<file path="src/rtl/piso_pkg.sv">
// Shared types and helpers for the parallel-in serial-out serializer.
// The optional parity bit is enabled with the PISO_PARITY_EN macro.
package piso_pkg;

    typedef enum logic [1:0] {
        IDLE   = 2'd0,
        SHIFT  = 2'd1,
        PARITY = 2'd2
    } state_e;

    localparam int PISO_WIDTH_DEF = 4;

    // Counter must hold values 0..WIDTH, the extra value covering the parity slot
    function automatic int cnt_width(input int w);
        return $clog2(w + 1);
    endfunction

endpackage

</file>
<file path="src/rtl/piso_bit_counter.sv">
// Frame bit counter: clear on word accept, increment per shifted bit,
// flags when the count equals the supplied terminal count.
module piso_bit_counter #(
    parameter int CW = 3
) (
    input  logic          clk,
    input  logic          rst,
    input  logic          clr_i,
    input  logic          inc_i,
    input  logic [CW-1:0] tc_i,
    output logic [CW-1:0] cnt_o,
    output logic          last_o
);

    logic [CW-1:0] cnt_q;
    logic [CW-1:0] cnt_d;

    // Clear wins over increment so a chained accept restarts the frame at 0
    always_comb begin
        cnt_d = cnt_q;
        if (clr_i)
            cnt_d = '0;
        else if (inc_i)
            cnt_d = cnt_q + 1'b1;
    end

    // Count register
    always_ff @(posedge clk) begin
        if (rst)
            cnt_q <= '0;
        else
            cnt_q <= cnt_d;
    end

    assign cnt_o  = cnt_q;
    assign last_o = (cnt_q == tc_i);

endmodule

</file>
<file path="src/rtl/piso_serializer.sv">
// Parallel-in serial-out serializer, MSB first, feeding a downstream SIPO.
// Words arrive on a valid/ready handshake; back-to-back frames have no gap.
// Optional feature: define PISO_PARITY_EN to append an even-parity bit.
module piso_serializer
    import piso_pkg::*;
#(
    parameter int WIDTH = PISO_WIDTH_DEF
) (
    input  logic             clk,
    input  logic             rst,
    input  logic [WIDTH-1:0] load_data,
    input  logic             load_valid,
    output logic             load_ready,
    output logic             sout,
    output logic             sout_valid,
    output logic             busy,
    output logic             done
);

    localparam int CW = cnt_width(WIDTH);

`ifdef PISO_PARITY_EN
    // Frame ends on the parity slot, one past the last data bit
    localparam logic [CW-1:0] TC = CW'(WIDTH);
`else
    localparam logic [CW-1:0] TC = CW'(WIDTH - 1);
`endif

    state_e           state_q, state_d;
    logic [WIDTH-1:0] sreg_q, sreg_d;
    logic [CW-1:0]    cnt;
    logic             last;
    logic             frame_last;
    logic             data_last;
    logic             accept;

    // Ready depends only on registered state so no input reaches any output
    assign frame_last = last && (state_q != IDLE);
    assign data_last  = (state_q == SHIFT) && (cnt == CW'(WIDTH - 1));
    assign load_ready = (state_q == IDLE) || frame_last;
    assign accept     = load_valid && load_ready && !rst;

    piso_bit_counter #(
        .CW (CW)
    ) u_cnt (
        .clk    (clk),
        .rst    (rst),
        .clr_i  (accept),
        .inc_i  ((state_q == SHIFT) && !accept),
        .tc_i   (TC),
        .cnt_o  (cnt),
        .last_o (last)
    );

    // Next-state and shift-register update
    always_comb begin
        state_d = state_q;
        sreg_d  = sreg_q;
        if (accept)
            sreg_d = load_data;
        else if (state_q == SHIFT)
            sreg_d = {sreg_q[WIDTH-2:0], 1'b0};
        case (state_q)
            IDLE: begin
                if (accept)
                    state_d = SHIFT;
            end
            SHIFT: begin
                if (data_last) begin
`ifdef PISO_PARITY_EN
                    state_d = PARITY;
`else
                    state_d = accept ? SHIFT : IDLE;
`endif
                end
            end
            PARITY: begin
                state_d = accept ? SHIFT : IDLE;
            end
            default: state_d = IDLE;
        endcase
    end

    // State and shift register
    always_ff @(posedge clk) begin
        if (rst) begin
            state_q <= IDLE;
            sreg_q  <= '0;
        end else begin
            state_q <= state_d;
            sreg_q  <= sreg_d;
        end
    end

`ifdef PISO_PARITY_EN
    logic par_q;

    // Parity of the accepted word, held for the trailing parity slot
    always_ff @(posedge clk) begin
        if (rst)
            par_q <= 1'b0;
        else if (accept)
            par_q <= ^load_data;
    end
`endif

    // Serial output mux, forced low outside a frame
    always_comb begin
        sout = 1'b0;
        case (state_q)
            SHIFT:  sout = sreg_q[WIDTH-1];
`ifdef PISO_PARITY_EN
            PARITY: sout = par_q;
`endif
            default: sout = 1'b0;
        endcase
    end

    assign sout_valid = (state_q != IDLE);
    assign busy       = (state_q != IDLE);
    assign done       = frame_last;

endmodule

</file>
<file path="config.mk">
export PLATFORM = ihp-sg13g2
export DESIGN_NAME = piso_serializer
export DESIGN_NICKNAME = d
export VERILOG_FILES = /design/src/rtl/piso_pkg.sv /design/src/rtl/piso_bit_counter.sv /design/src/rtl/piso_serializer.sv
export SDC_FILE = /design/constraint.sdc
export NUM_CORES = 1
export LEC_CHECK = 0
export ABC_AREA = 1
export BUFFER_PORTS_ARGS = -buffer_cell sg13g2_buf_2
export CAP_MARGIN = 20
export CORE_AREA = 24 24 87 90
export DETAILED_ROUTE_END_ITERATION = 7
export DIE_AREA = 0 0 111 114
export SYNTH_ARGS = -nofsm -noshare
export SYNTH_HDL_FRONTEND = slang
export SYNTH_HIERARCHICAL = 1
export SYNTH_SLANG_ARGS = --single-unit
</file>
<file path="constraint.sdc">
create_clock -name clk -period 1.12 [get_ports clk]
set_clock_uncertainty 0.2 [all_clocks]
set_input_delay 0.168 -clock clk [delete_from_list [all_inputs] [get_ports clk]]
set_output_delay 0.168 -clock clk [all_outputs]
set_load 0.05 [all_outputs]
</file>
<file path="ihp-sg13g2_excerpts/config.mk">
# Some lines of ihp-sg13g2/config.mk
# A value set with ?= is a default, which the design's own settings replace.
export DONT_USE_CELLS += \
sg13g2_lgcp_1 \
sg13g2_sighold \
sg13g2_slgcp_1 \
sg13g2_dfrbp_2
export MIN_ROUTING_LAYER    ?= Metal2
export MAX_ROUTING_LAYER    ?= Metal5
</file>
<file path="ihp-sg13g2_excerpts/tech.lef">
# Some lines of ihp-sg13g2/lef/sg13g2_tech.lef
LAYER Metal2
  TYPE ROUTING ;
  DIRECTION VERTICAL ;
  PITCH 0.48 ;
  WIDTH 0.20 ;
END Metal2
LAYER Metal3
  TYPE ROUTING ;
  DIRECTION HORIZONTAL ;
  PITCH 0.42 ;
  WIDTH 0.20 ;
END Metal3
LAYER Metal4
  TYPE ROUTING ;
  DIRECTION VERTICAL ;
  PITCH 0.48 ;
  WIDTH 0.20 ;
END Metal4
LAYER Metal5
  TYPE ROUTING ;
  DIRECTION HORIZONTAL ;
  PITCH 0.42 ;
  WIDTH 0.20 ;
END Metal5
# Some lines of ihp-sg13g2/lef/sg13g2_stdcell.lef
SITE CoreSite
  CLASS CORE ;
  SIZE 0.48 BY 3.78 ;
END CoreSite
</file>
<file path="ihp-sg13g2_excerpts/setRC.tcl">
# Some lines of ihp-sg13g2/setRC.tcl
# Resistance in kohm and capacitance in pF, per um of wire. Final timing uses extracted values instead.
set_layer_rc -layer Metal2 -resistance 2.53519E-03 -capacitance 1.69121E-04
set_layer_rc -layer Metal3 -resistance 1.54329E-03 -capacitance 1.82832E-04
set_layer_rc -layer Metal4 -resistance 6.31424E-04 -capacitance 1.66454E-04
set_layer_rc -layer Metal5 -resistance 6.84051E-04 -capacitance 8.57431E-05
set_wire_rc -signal -resistance 2.07259E-03 -capacitance 1.73072E-04
set_wire_rc -clock -resistance 2.48603E-03 -capacitance 1.44812E-04
</file>
<file path="ihp-sg13g2_excerpts/cells.lib">
/* Parts of the Liberty data used for synthesis and timing (excerpt, values as in the source).
   Cells: for some kinds of gate, the type with the most total area after synthesis. It also covers
   part of the worst setup path after synthesis. Delay tables are given for some arcs of that path,
   cut to the rows and columns near its slews and loads. Other cells, attributes and tables are
   omitted. */
/* ihp-sg13g2/lib/sg13g2_stdcell_typ_1p20V_25C.lib */
library (sg13g2_stdcell_typ_1p20V_25C) {
  delay_model : table_lookup;
  capacitive_load_unit (1,pf);
  leakage_power_unit : "1pW";
  time_unit : "1ns";
  voltage_unit : "1V";
  nom_temperature : 25;
  nom_voltage : 1.2;
  operating_conditions (sg13g2_stdcell_typ_1p20V_25C) {
    process : 1;
    temperature : 25;
    voltage : 1.2;
  }
  lu_table_template (TIMING_DELAY_7x7ds1) {
    variable_1 : input_net_transition;
    variable_2 : total_output_net_capacitance;
  }
  cell (sg13g2_dfrbpq_1) {
    area : 48.9888;
    cell_leakage_power : 510.516;
    pin (Q) {
      direction : "output";
      function : "IQ";
      max_capacitance : 0.3;
      timing () {
        related_pin : "CLK";
        timing_sense : non_unate;
        timing_type : rising_edge;
        cell_rise (TIMING_DELAY_7x7ds1) {
          index_1 ("0.0186, 0.0966");
          index_2 ("0.039, 0.0648, 0.108, 0.18");
          values ( \
            "0.264872, 0.336742, 0.456284, 0.655461", \
            "0.303134, 0.374646, 0.494267, 0.693571" \
          );
        }
      }
    }
    pin (CLK) {
      direction : "input";
      capacitance : 0.00276968;
      rise_capacitance : 0.00296935;
      fall_capacitance : 0.00253673;
    }
    pin (D) {
      direction : "input";
      capacitance : 0.00141962;
      rise_capacitance : 0.00140953;
      fall_capacitance : 0.00142972;
    }
    pin (RESET_B) {
      direction : "input";
      capacitance : 0.00508666;
      rise_capacitance : 0.00509659;
      fall_capacitance : 0.00507838;
    }
    ff (IQ,IQN) {
      clear : "RESET_B'";
      clocked_on : "CLK";
      next_state : "D";
    }
  }
  cell (sg13g2_inv_2) {
    area : 7.2576;
    pin (Y) {
      direction : "output";
      function : "!(A)";
      max_capacitance : 0.6;
      timing () {
        related_pin : "A";
        timing_sense : negative_unate;
        timing_type : combinational;
        cell_fall (TIMING_DELAY_7x7ds1) {
          index_1 ("0.0186, 0.0966");
          index_2 ("0.001, 0.0468, 0.078");
          values ( \
            "0.0173028, 0.0716669, 0.106156", \
            "0.0342181, 0.117249, 0.15504" \
          );
        }
      }
    }
    pin (A) {
      direction : "input";
      capacitance : 0.00567488;
      rise_capacitance : 0.0057764;
      fall_capacitance : 0.00557335;
    }
  }
  cell (sg13g2_nand2_1) {
    area : 7.2576;
    cell_leakage_power : 81.2456;
    pin (Y) {
      direction : "output";
      function : "!(A*B)";
      max_capacitance : 0.3;
    }
    pin (A) {
      direction : "input";
      capacitance : 0.00288593;
      rise_capacitance : 0.00292764;
      fall_capacitance : 0.00284422;
    }
    pin (B) {
      direction : "input";
      capacitance : 0.00297812;
      rise_capacitance : 0.00309603;
      fall_capacitance : 0.0028602;
    }
  }
  cell (sg13g2_nand2_2) {
    area : 10.8864;
    pin (Y) {
      direction : "output";
      function : "!(A*B)";
      max_capacitance : 0.6;
      timing () {
        related_pin : "B";
        timing_sense : negative_unate;
        timing_type : combinational;
        cell_fall (TIMING_DELAY_7x7ds1) {
          index_1 ("0.0966, 0.174, 0.3294, 0.6408");
          index_2 ("0.0468, 0.078");
          values ( \
            "0.170153, 0.237361", \
            "0.201703, 0.271956", \
            "0.253501, 0.332187", \
            "0.33448, 0.431088" \
          );
        }
      }
    }
    pin (A) {
      direction : "input";
      capacitance : 0.00559162;
      rise_capacitance : 0.00568422;
      fall_capacitance : 0.00549903;
    }
    pin (B) {
      direction : "input";
      capacitance : 0.00571313;
      rise_capacitance : 0.00595231;
      fall_capacitance : 0.00547395;
    }
  }
  cell (sg13g2_nand2b_1) {
    area : 9.072;
    pin (Y) {
      direction : "output";
      function : "!(!A_N*B)";
      max_capacitance : 0.3;
      timing () {
        related_pin : "B";
        timing_sense : negative_unate;
        timing_type : combinational;
        cell_rise (TIMING_DELAY_7x7ds1) {
          index_1 ("0.0186, 0.0966");
          index_2 ("0.001, 0.0234");
          values ( \
            "0.0261567, 0.0904872", \
            "0.0523392, 0.133828" \
          );
        }
      }
    }
    pin (A_N) {
      direction : "input";
      capacitance : 0.00224218;
      rise_capacitance : 0.0022721;
      fall_capacitance : 0.00221226;
    }
    pin (B) {
      direction : "input";
      capacitance : 0.00302537;
      rise_capacitance : 0.00314371;
      fall_capacitance : 0.00290704;
    }
  }
  cell (sg13g2_nand3_1) {
    area : 9.072;
    pin (Y) {
      direction : "output";
      function : "!(A*B*C)";
      max_capacitance : 0.3;
      timing () {
        related_pin : "B";
        timing_sense : negative_unate;
        timing_type : combinational;
        cell_fall (TIMING_DELAY_7x7ds1) {
          index_1 ("0.0966, 0.174, 0.3294");
          index_2 ("0.001, 0.0234");
          values ( \
            "0.0793009, 0.223065", \
            "0.0964369, 0.254611", \
            "0.119542, 0.308527" \
          );
        }
      }
    }
    pin (A) {
      direction : "input";
      capacitance : 0.00287977;
      rise_capacitance : 0.00291574;
      fall_capacitance : 0.0028438;
    }
    pin (B) {
      direction : "input";
      capacitance : 0.00300949;
      rise_capacitance : 0.00311491;
      fall_capacitance : 0.00290407;
    }
    pin (C) {
      direction : "input";
      capacitance : 0.00297917;
      rise_capacitance : 0.00310025;
      fall_capacitance : 0.00285809;
    }
  }
  cell (sg13g2_nor2_1) {
    area : 7.2576;
    pin (Y) {
      direction : "output";
      function : "!(A+B)";
      max_capacitance : 0.3;
      timing () {
        related_pin : "B";
        timing_sense : negative_unate;
        timing_type : combinational;
        cell_rise (TIMING_DELAY_7x7ds1) {
          index_1 ("0.0186, 0.0966");
          index_2 ("0.001, 0.0234, 0.039");
          values ( \
            "0.0354437, 0.167884, 0.257977", \
            "0.0583183, 0.203188, 0.293381" \
          );
        }
      }
    }
    pin (A) {
      direction : "input";
      capacitance : 0.00304068;
      rise_capacitance : 0.00301218;
      fall_capacitance : 0.00306918;
    }
    pin (B) {
      direction : "input";
      capacitance : 0.00291906;
      rise_capacitance : 0.00299277;
      fall_capacitance : 0.00284534;
    }
  }
  cell (sg13g2_nor2b_2) {
    area : 12.7008;
    pin (Y) {
      direction : "output";
      function : "!(A+!B_N)";
      max_capacitance : 0.6;
      timing () {
        related_pin : "B_N";
        timing_sense : positive_unate;
        timing_type : combinational;
        cell_rise (TIMING_DELAY_7x7ds1) {
          index_1 ("0.0186, 0.0966");
          index_2 ("0.001, 0.0468");
          values ( \
            "0.0785573, 0.213982", \
            "0.116584, 0.252127" \
          );
        }
      }
    }
    pin (A) {
      direction : "input";
      capacitance : 0.00567165;
      rise_capacitance : 0.00582798;
      fall_capacitance : 0.00551533;
    }
    pin (B_N) {
      direction : "input";
      capacitance : 0.00268047;
      rise_capacitance : 0.00272502;
      fall_capacitance : 0.00263592;
    }
  }
  cell (sg13g2_xor2_1) {
    area : 14.5152;
    cell_leakage_power : 184.817;
    pin (X) {
      direction : "output";
      function : "(A^B)";
      max_capacitance : 0.3;
    }
    pin (A) {
      direction : "input";
      capacitance : 0.00574527;
      rise_capacitance : 0.00581365;
      fall_capacitance : 0.00567688;
    }
    pin (B) {
      direction : "input";
      capacitance : 0.00513561;
      rise_capacitance : 0.00521677;
      fall_capacitance : 0.00505445;
    }
  }
}
</file>
Use of the excerpt's cells after synthesis
{"lib_cell": "dfrbpq_1", "n": 8, "total_area_um2": 391.9}
{"lib_cell": "nand2_1", "n": 10, "total_area_um2": 72.6}
{"lib_cell": "nand2_2", "n": 5, "total_area_um2": 54.4}
{"lib_cell": "xor2_1", "n": 3, "total_area_um2": 43.5}
{"lib_cell": "nand3_1", "n": 4, "total_area_um2": 36.3}
{"lib_cell": "nor2_1", "n": 4, "total_area_um2": 29.0}
{"lib_cell": "nand2b_1", "n": 3, "total_area_um2": 27.2}
{"lib_cell": "nor2b_2", "n": 2, "total_area_um2": 25.4}
{"lib_cell": "inv_2", "n": 2, "total_area_um2": 14.5}
{"lib_cell": "other types (11)", "n": 27, "total_area_um2": 228.6}
{"lib_cell": "all cells", "n": 68, "total_area_um2": 923.5}

Slew, load and delay along the worst setup path after synthesis
No wires, ideal clock.
{"block": "synth_path_start", "path_type": "reg-to-reg", "launch_clk_at_ns": 0.0000}
{"lib_cell": "dfrbpq_1", "pins": "CLK->Q", "edges": "rise->rise", "input_slew_ns": 0.0000, "fanout": 8, "load_cap_pF": 0.0759, "arc_delay_ns": 0.3583, "t_out_ns": 0.3583}
{"lib_cell": "nand2_2", "pins": "B->Y", "edges": "rise->fall", "input_slew_ns": 0.3134, "fanout": 5, "load_cap_pF": 0.0641, "arc_delay_ns": 0.2914, "t_out_ns": 0.6497}
{"lib_cell": "nand2_2", "pins": "B->Y", "edges": "fall->rise", "input_slew_ns": 0.2276, "fanout": 5, "load_cap_pF": 0.0213, "arc_delay_ns": 0.1200, "t_out_ns": 0.7697}
{"lib_cell": "inv_2", "pins": "A->Y", "edges": "rise->fall", "input_slew_ns": 0.0927, "fanout": 3, "load_cap_pF": 0.0085, "arc_delay_ns": 0.0467, "t_out_ns": 0.8164}
{"lib_cell": "nor2_1", "pins": "B->Y", "edges": "fall->rise", "input_slew_ns": 0.0319, "fanout": 3, "load_cap_pF": 0.0123, "arc_delay_ns": 0.1070, "t_out_ns": 0.9234}
{"lib_cell": "nand3_1", "pins": "B->Y", "edges": "rise->fall", "input_slew_ns": 0.1212, "fanout": 2, "load_cap_pF": 0.0058, "arc_delay_ns": 0.1162, "t_out_ns": 1.0396}
{"lib_cell": "nand2b_1", "pins": "B->Y", "edges": "fall->rise", "input_slew_ns": 0.0823, "fanout": 1, "load_cap_pF": 0.0027, "arc_delay_ns": 0.0536, "t_out_ns": 1.0932}
{"lib_cell": "nor2b_2", "pins": "B_N->Y", "edges": "rise->rise", "input_slew_ns": 0.0388, "fanout": 1, "load_cap_pF": 0.0014, "arc_delay_ns": 0.0896, "t_out_ns": 1.1828}
{"block": "synth_capture", "arrival_ns": 1.1828, "t_required_ns": 0.8008, "slack_ns": -0.3820}

==> results.py <==
metrics = {
    "logic_synthesis": {
        "synth_top_area_share_pct": 42.4,
        "syn_area_per_cell_um2": 13.6,
        "ys_warn_count": 4,
        "synth_area_leader_cell": "dfrbpq_1",
        "netlist_top_cells_count": "nand2_1, dfrbpq_1, inv_1, nand2_2",
        "synthCells": 68,
        "yosysMostFrequentCell": "nand2_1",
        "synth.distinct_cells": 20,
        "synthFlopType": "dfrbpq_1",
        "yosysSeqAreaShare_pct": 42.4,
        "syn_area_um2": 924,
        "synthTopCellsByArea": "dfrbpq_1, nand2_1, nand2_2",
        "synth_seq_cells": 8,
    },
    "clock_tree": {
        "clock-sinks": 8,
        "cts_root_buffer": "buf_2",
        "clk_path_buf_depth": 2,
        "path_clk_slew_ns": 0.06,
        "cts_tree": "done",
        "numCtsBuffers": 3,
        "htreeDepth": 1,
        "clkLatencyLatePin_ns": 0.16,
    },
    "floorplanning": {
        "ios": 12,
        "n_tap_cell": 0,
        "initial_core_util_pct": 24.3,
        "fp.dieArea_um2": 12700,
        "coreArea_um2": 3800,
        "rows": 16,
        "die_h_um": 114,
        "die_x_um": 111,
    },
    "critical_path": {
        "worst-path-max-fanout": 3,
        "r2r-start": "u_cnt/cnt_o[2]",
        "crit_path_start_kind": "flip-flop",
        "cp_data_required_time_ns": 0.96,
        "critPathKind": "flip-flop to flip-flop",
        "cp-end-kind": "flip-flop",
        "crit_start": "u_cnt/cnt_o[2]",
        "cp.arrival_ns": 1.10,
        "regToRegSetupSlack_ns": -0.15,
    },
    "pwr": {
        "power_switching_mw": 0.138,
        "seqPwrFrac_pct": 62.2,
        "p_per_area_nw_per_um2": 492,
        "p_leak_nw": 158,
        "sw_frac_of_total_pct": 20.8,
        "irDropWorstVdd_uv": 3380,
        "pwr-share-comb_pct": 18.4,
        "clkPwrFrac_pct": 19.4,
        "p_int_mw": 0.528,
    },
    "layout": {
        "regArea_um2": 399,
        "final_nets": 113,
        "diodes": 0,
        "multi_input_area_um2": 474,
        "instances_no_fill": 105,
        "drive_above_1_share_pct": 40.0,
        "area_growth_syn_to_layout_pct": 46.8,
        "utilization_pct": 35.6,
        "n_fill_cell": 264,
    },
    "placed_design": {
        "dp_slack_ns": -0.101,
        "routabilityCongestion": 0.494,
        "io_buffers": 11,
        "dp_hpwl_um": 1380,
        "dp.cells": 96,
    },
    "global_route": {
        "track_usage_pct": 2.26,
        "grt_pass1_vias": 502,
        "grt_max_degree": 9,
        "antenna_found_initial": 0,
        "grt_pass1_wl_um": 2970,
        "grt_overflow": 0,
    },
    "route": {
        "dr.pass1.iters": 4,
        "drtIter0Drc": 51,
        "final_antenna_net_count": 0,
        "top_layer": "Metal4",
        "wl_metal2_um": 943,
        "totalWireLength_um": 1920,
        "remaining_drc_errors": 0,
        "vias": 532,
        "wl_metal4_um": 115,
        "wl_per_cell_um": 18.2,
        "vias_per_cell": 5.07,
        "wl_metal3_um": 857,
    },
    "outcome": {
        "outcome": "finished with violations",
        "violations": "setup timing",
    },
    "sta": {
        "drv_fanout": 0,
        "rsz0062_at_grt": "true",
        "period_needed_ns": 1.27,
        "setup-tns-final_ns": -0.796,
        "fmax_ghz": 0.789,
        "period_share_pct": 113,
        "tightest_slew_ns": 0.117,
        "maxSlewHeadroom_pct": 95.3,
        "holdWs_ns": 0.0722,
        "finalHoldViolCount": 0,
        "fin_ws_ns": -0.148,
        "slew_viol_final": 0,
        "setup_viol": 10,
    },
    "hold_path": {
        "hold_class": "input port to flip-flop",
        "min-delay-start": "load_data[2]",
    },
    "job": {
        "drv_cap": 0,
    },
}
## per-stage QoR
step           total power, mW  instance area (um2)
6_report                 0.667                 1360
5_1_grt                  0.704                 1360
3_5_place_dp             0.515                 1160
4_1_cts                  0.669                 1330
3_3_place_gp             0.513                 1160
2_1_floorplan            0.484                  991
## final cells by class
cell class	instances	area share, %
Inverter	10	4.95
Sequential cell	8	29.5
Timing Repair Buffer	26	22.2
Multi-Input combinational cell	46	34.9
Clock buffer	4	2.54
Tie cell	11	5.89
## cells by family (layout without fill, tap and decap cells)
logic type	count (synthesis)	in the layout	share of synthesized area, %
AND/OR/NAND/NOR	37	37	36.9
AO/OA/AOI/OAI	6	6	5.89
XOR/XNOR	3	3	4.72
other	3	11	2.36
flip-flops	8	8	42.4
buffers and inverters	11	40	7.66
## path summary, 6_finish.rpt
check                         to  depth (start not counted)
setup / recovery  u_cnt/cnt_o[2]                         10
hold / removal         sreg_q[2]                          4
setup reg to reg  u_cnt/cnt_o[2]                         10
hold reg to reg        sreg_q[1]                          2
## what timing repair did
item | CTS | global route
hold buffers | 1 | 0
endpoints found under the setup margin | 10 | 10
pin swaps | 5 | 5
setup buffers | 3 | 4
resized for setup | 13 | 7
endpoints found under the hold margin | 1 | 0
cloned | 0 | 0
## state kept, by name (all words and copies together) (netlist names)
name / count
state_q: 1
sreg_q: 4
u_cnt/cnt_o: 3
## worst max-delay path, cell delays in order, from the launching register on
cell      delay [ns]
dfrbpq_2        0.19
xor2_1          0.11
nor3_2          0.06
inv_2           0.04
nand2_2         0.07
nand2_2         0.05
inv_2           0.03
nor2_2          0.09
nand3_1         0.13
nand2b_1        0.07
nor2b_2         0.10
## metal layers
metal | up-vias | GRT usage [%]
Metal1 | 275 | -
Metal2 | 232 | 5.67
Metal3 | 25 | 3.64
Metal4 | 0 | 0
Metal5 | - | 0
## cells in the final DEF, fill, tap and decap left out
| cell type | instances |
|---|---|
| inv_2 | 4 |
| nand3_1 | 4 |
| nor2b_1 | 2 |
| o21ai_1 | 2 |
| nor2_1 | 2 |
| inv_1 | 5 |
| nand2b_1 | 3 |
| buf_1 | 13 |
| nor3_2 | 1 |
| tielo | 1 |
| a21oi_1 | 3 |
| buf_2 | 12 |
| nand2_2 | 8 |
| tiehi | 10 |
| nor2b_2 | 3 |
| dfrbpq_1 | 4 |
| dlygate4sd3_1 | 1 |
| nand3b_1 | 3 |
| dfrbpq_2 | 4 |
| nand2_1 | 7 |
| a21oi_2 | 1 |
| inv_4 | 1 |
| nor2_2 | 4 |
| buf_16 | 1 |
| buf_8 | 3 |
| xor2_1 | 3 |
## power groups by stage
| stage | combinational, mW | clock (mW) | sequential (mW) |
|---|---|---|---|
| floorplan | 0.0599 | 0 | 0.424 |
| global placement | 0.0928 | 0 | 0.420 |
| detailed placement | 0.0944 | 0 | 0.420 |
| CTS | 0.119 | 0.136 | 0.414 |
| global route | 0.135 | 0.155 | 0.415 |
| finish | 0.123 | 0.130 | 0.414 |
Power figures use the tool's default switching activity.
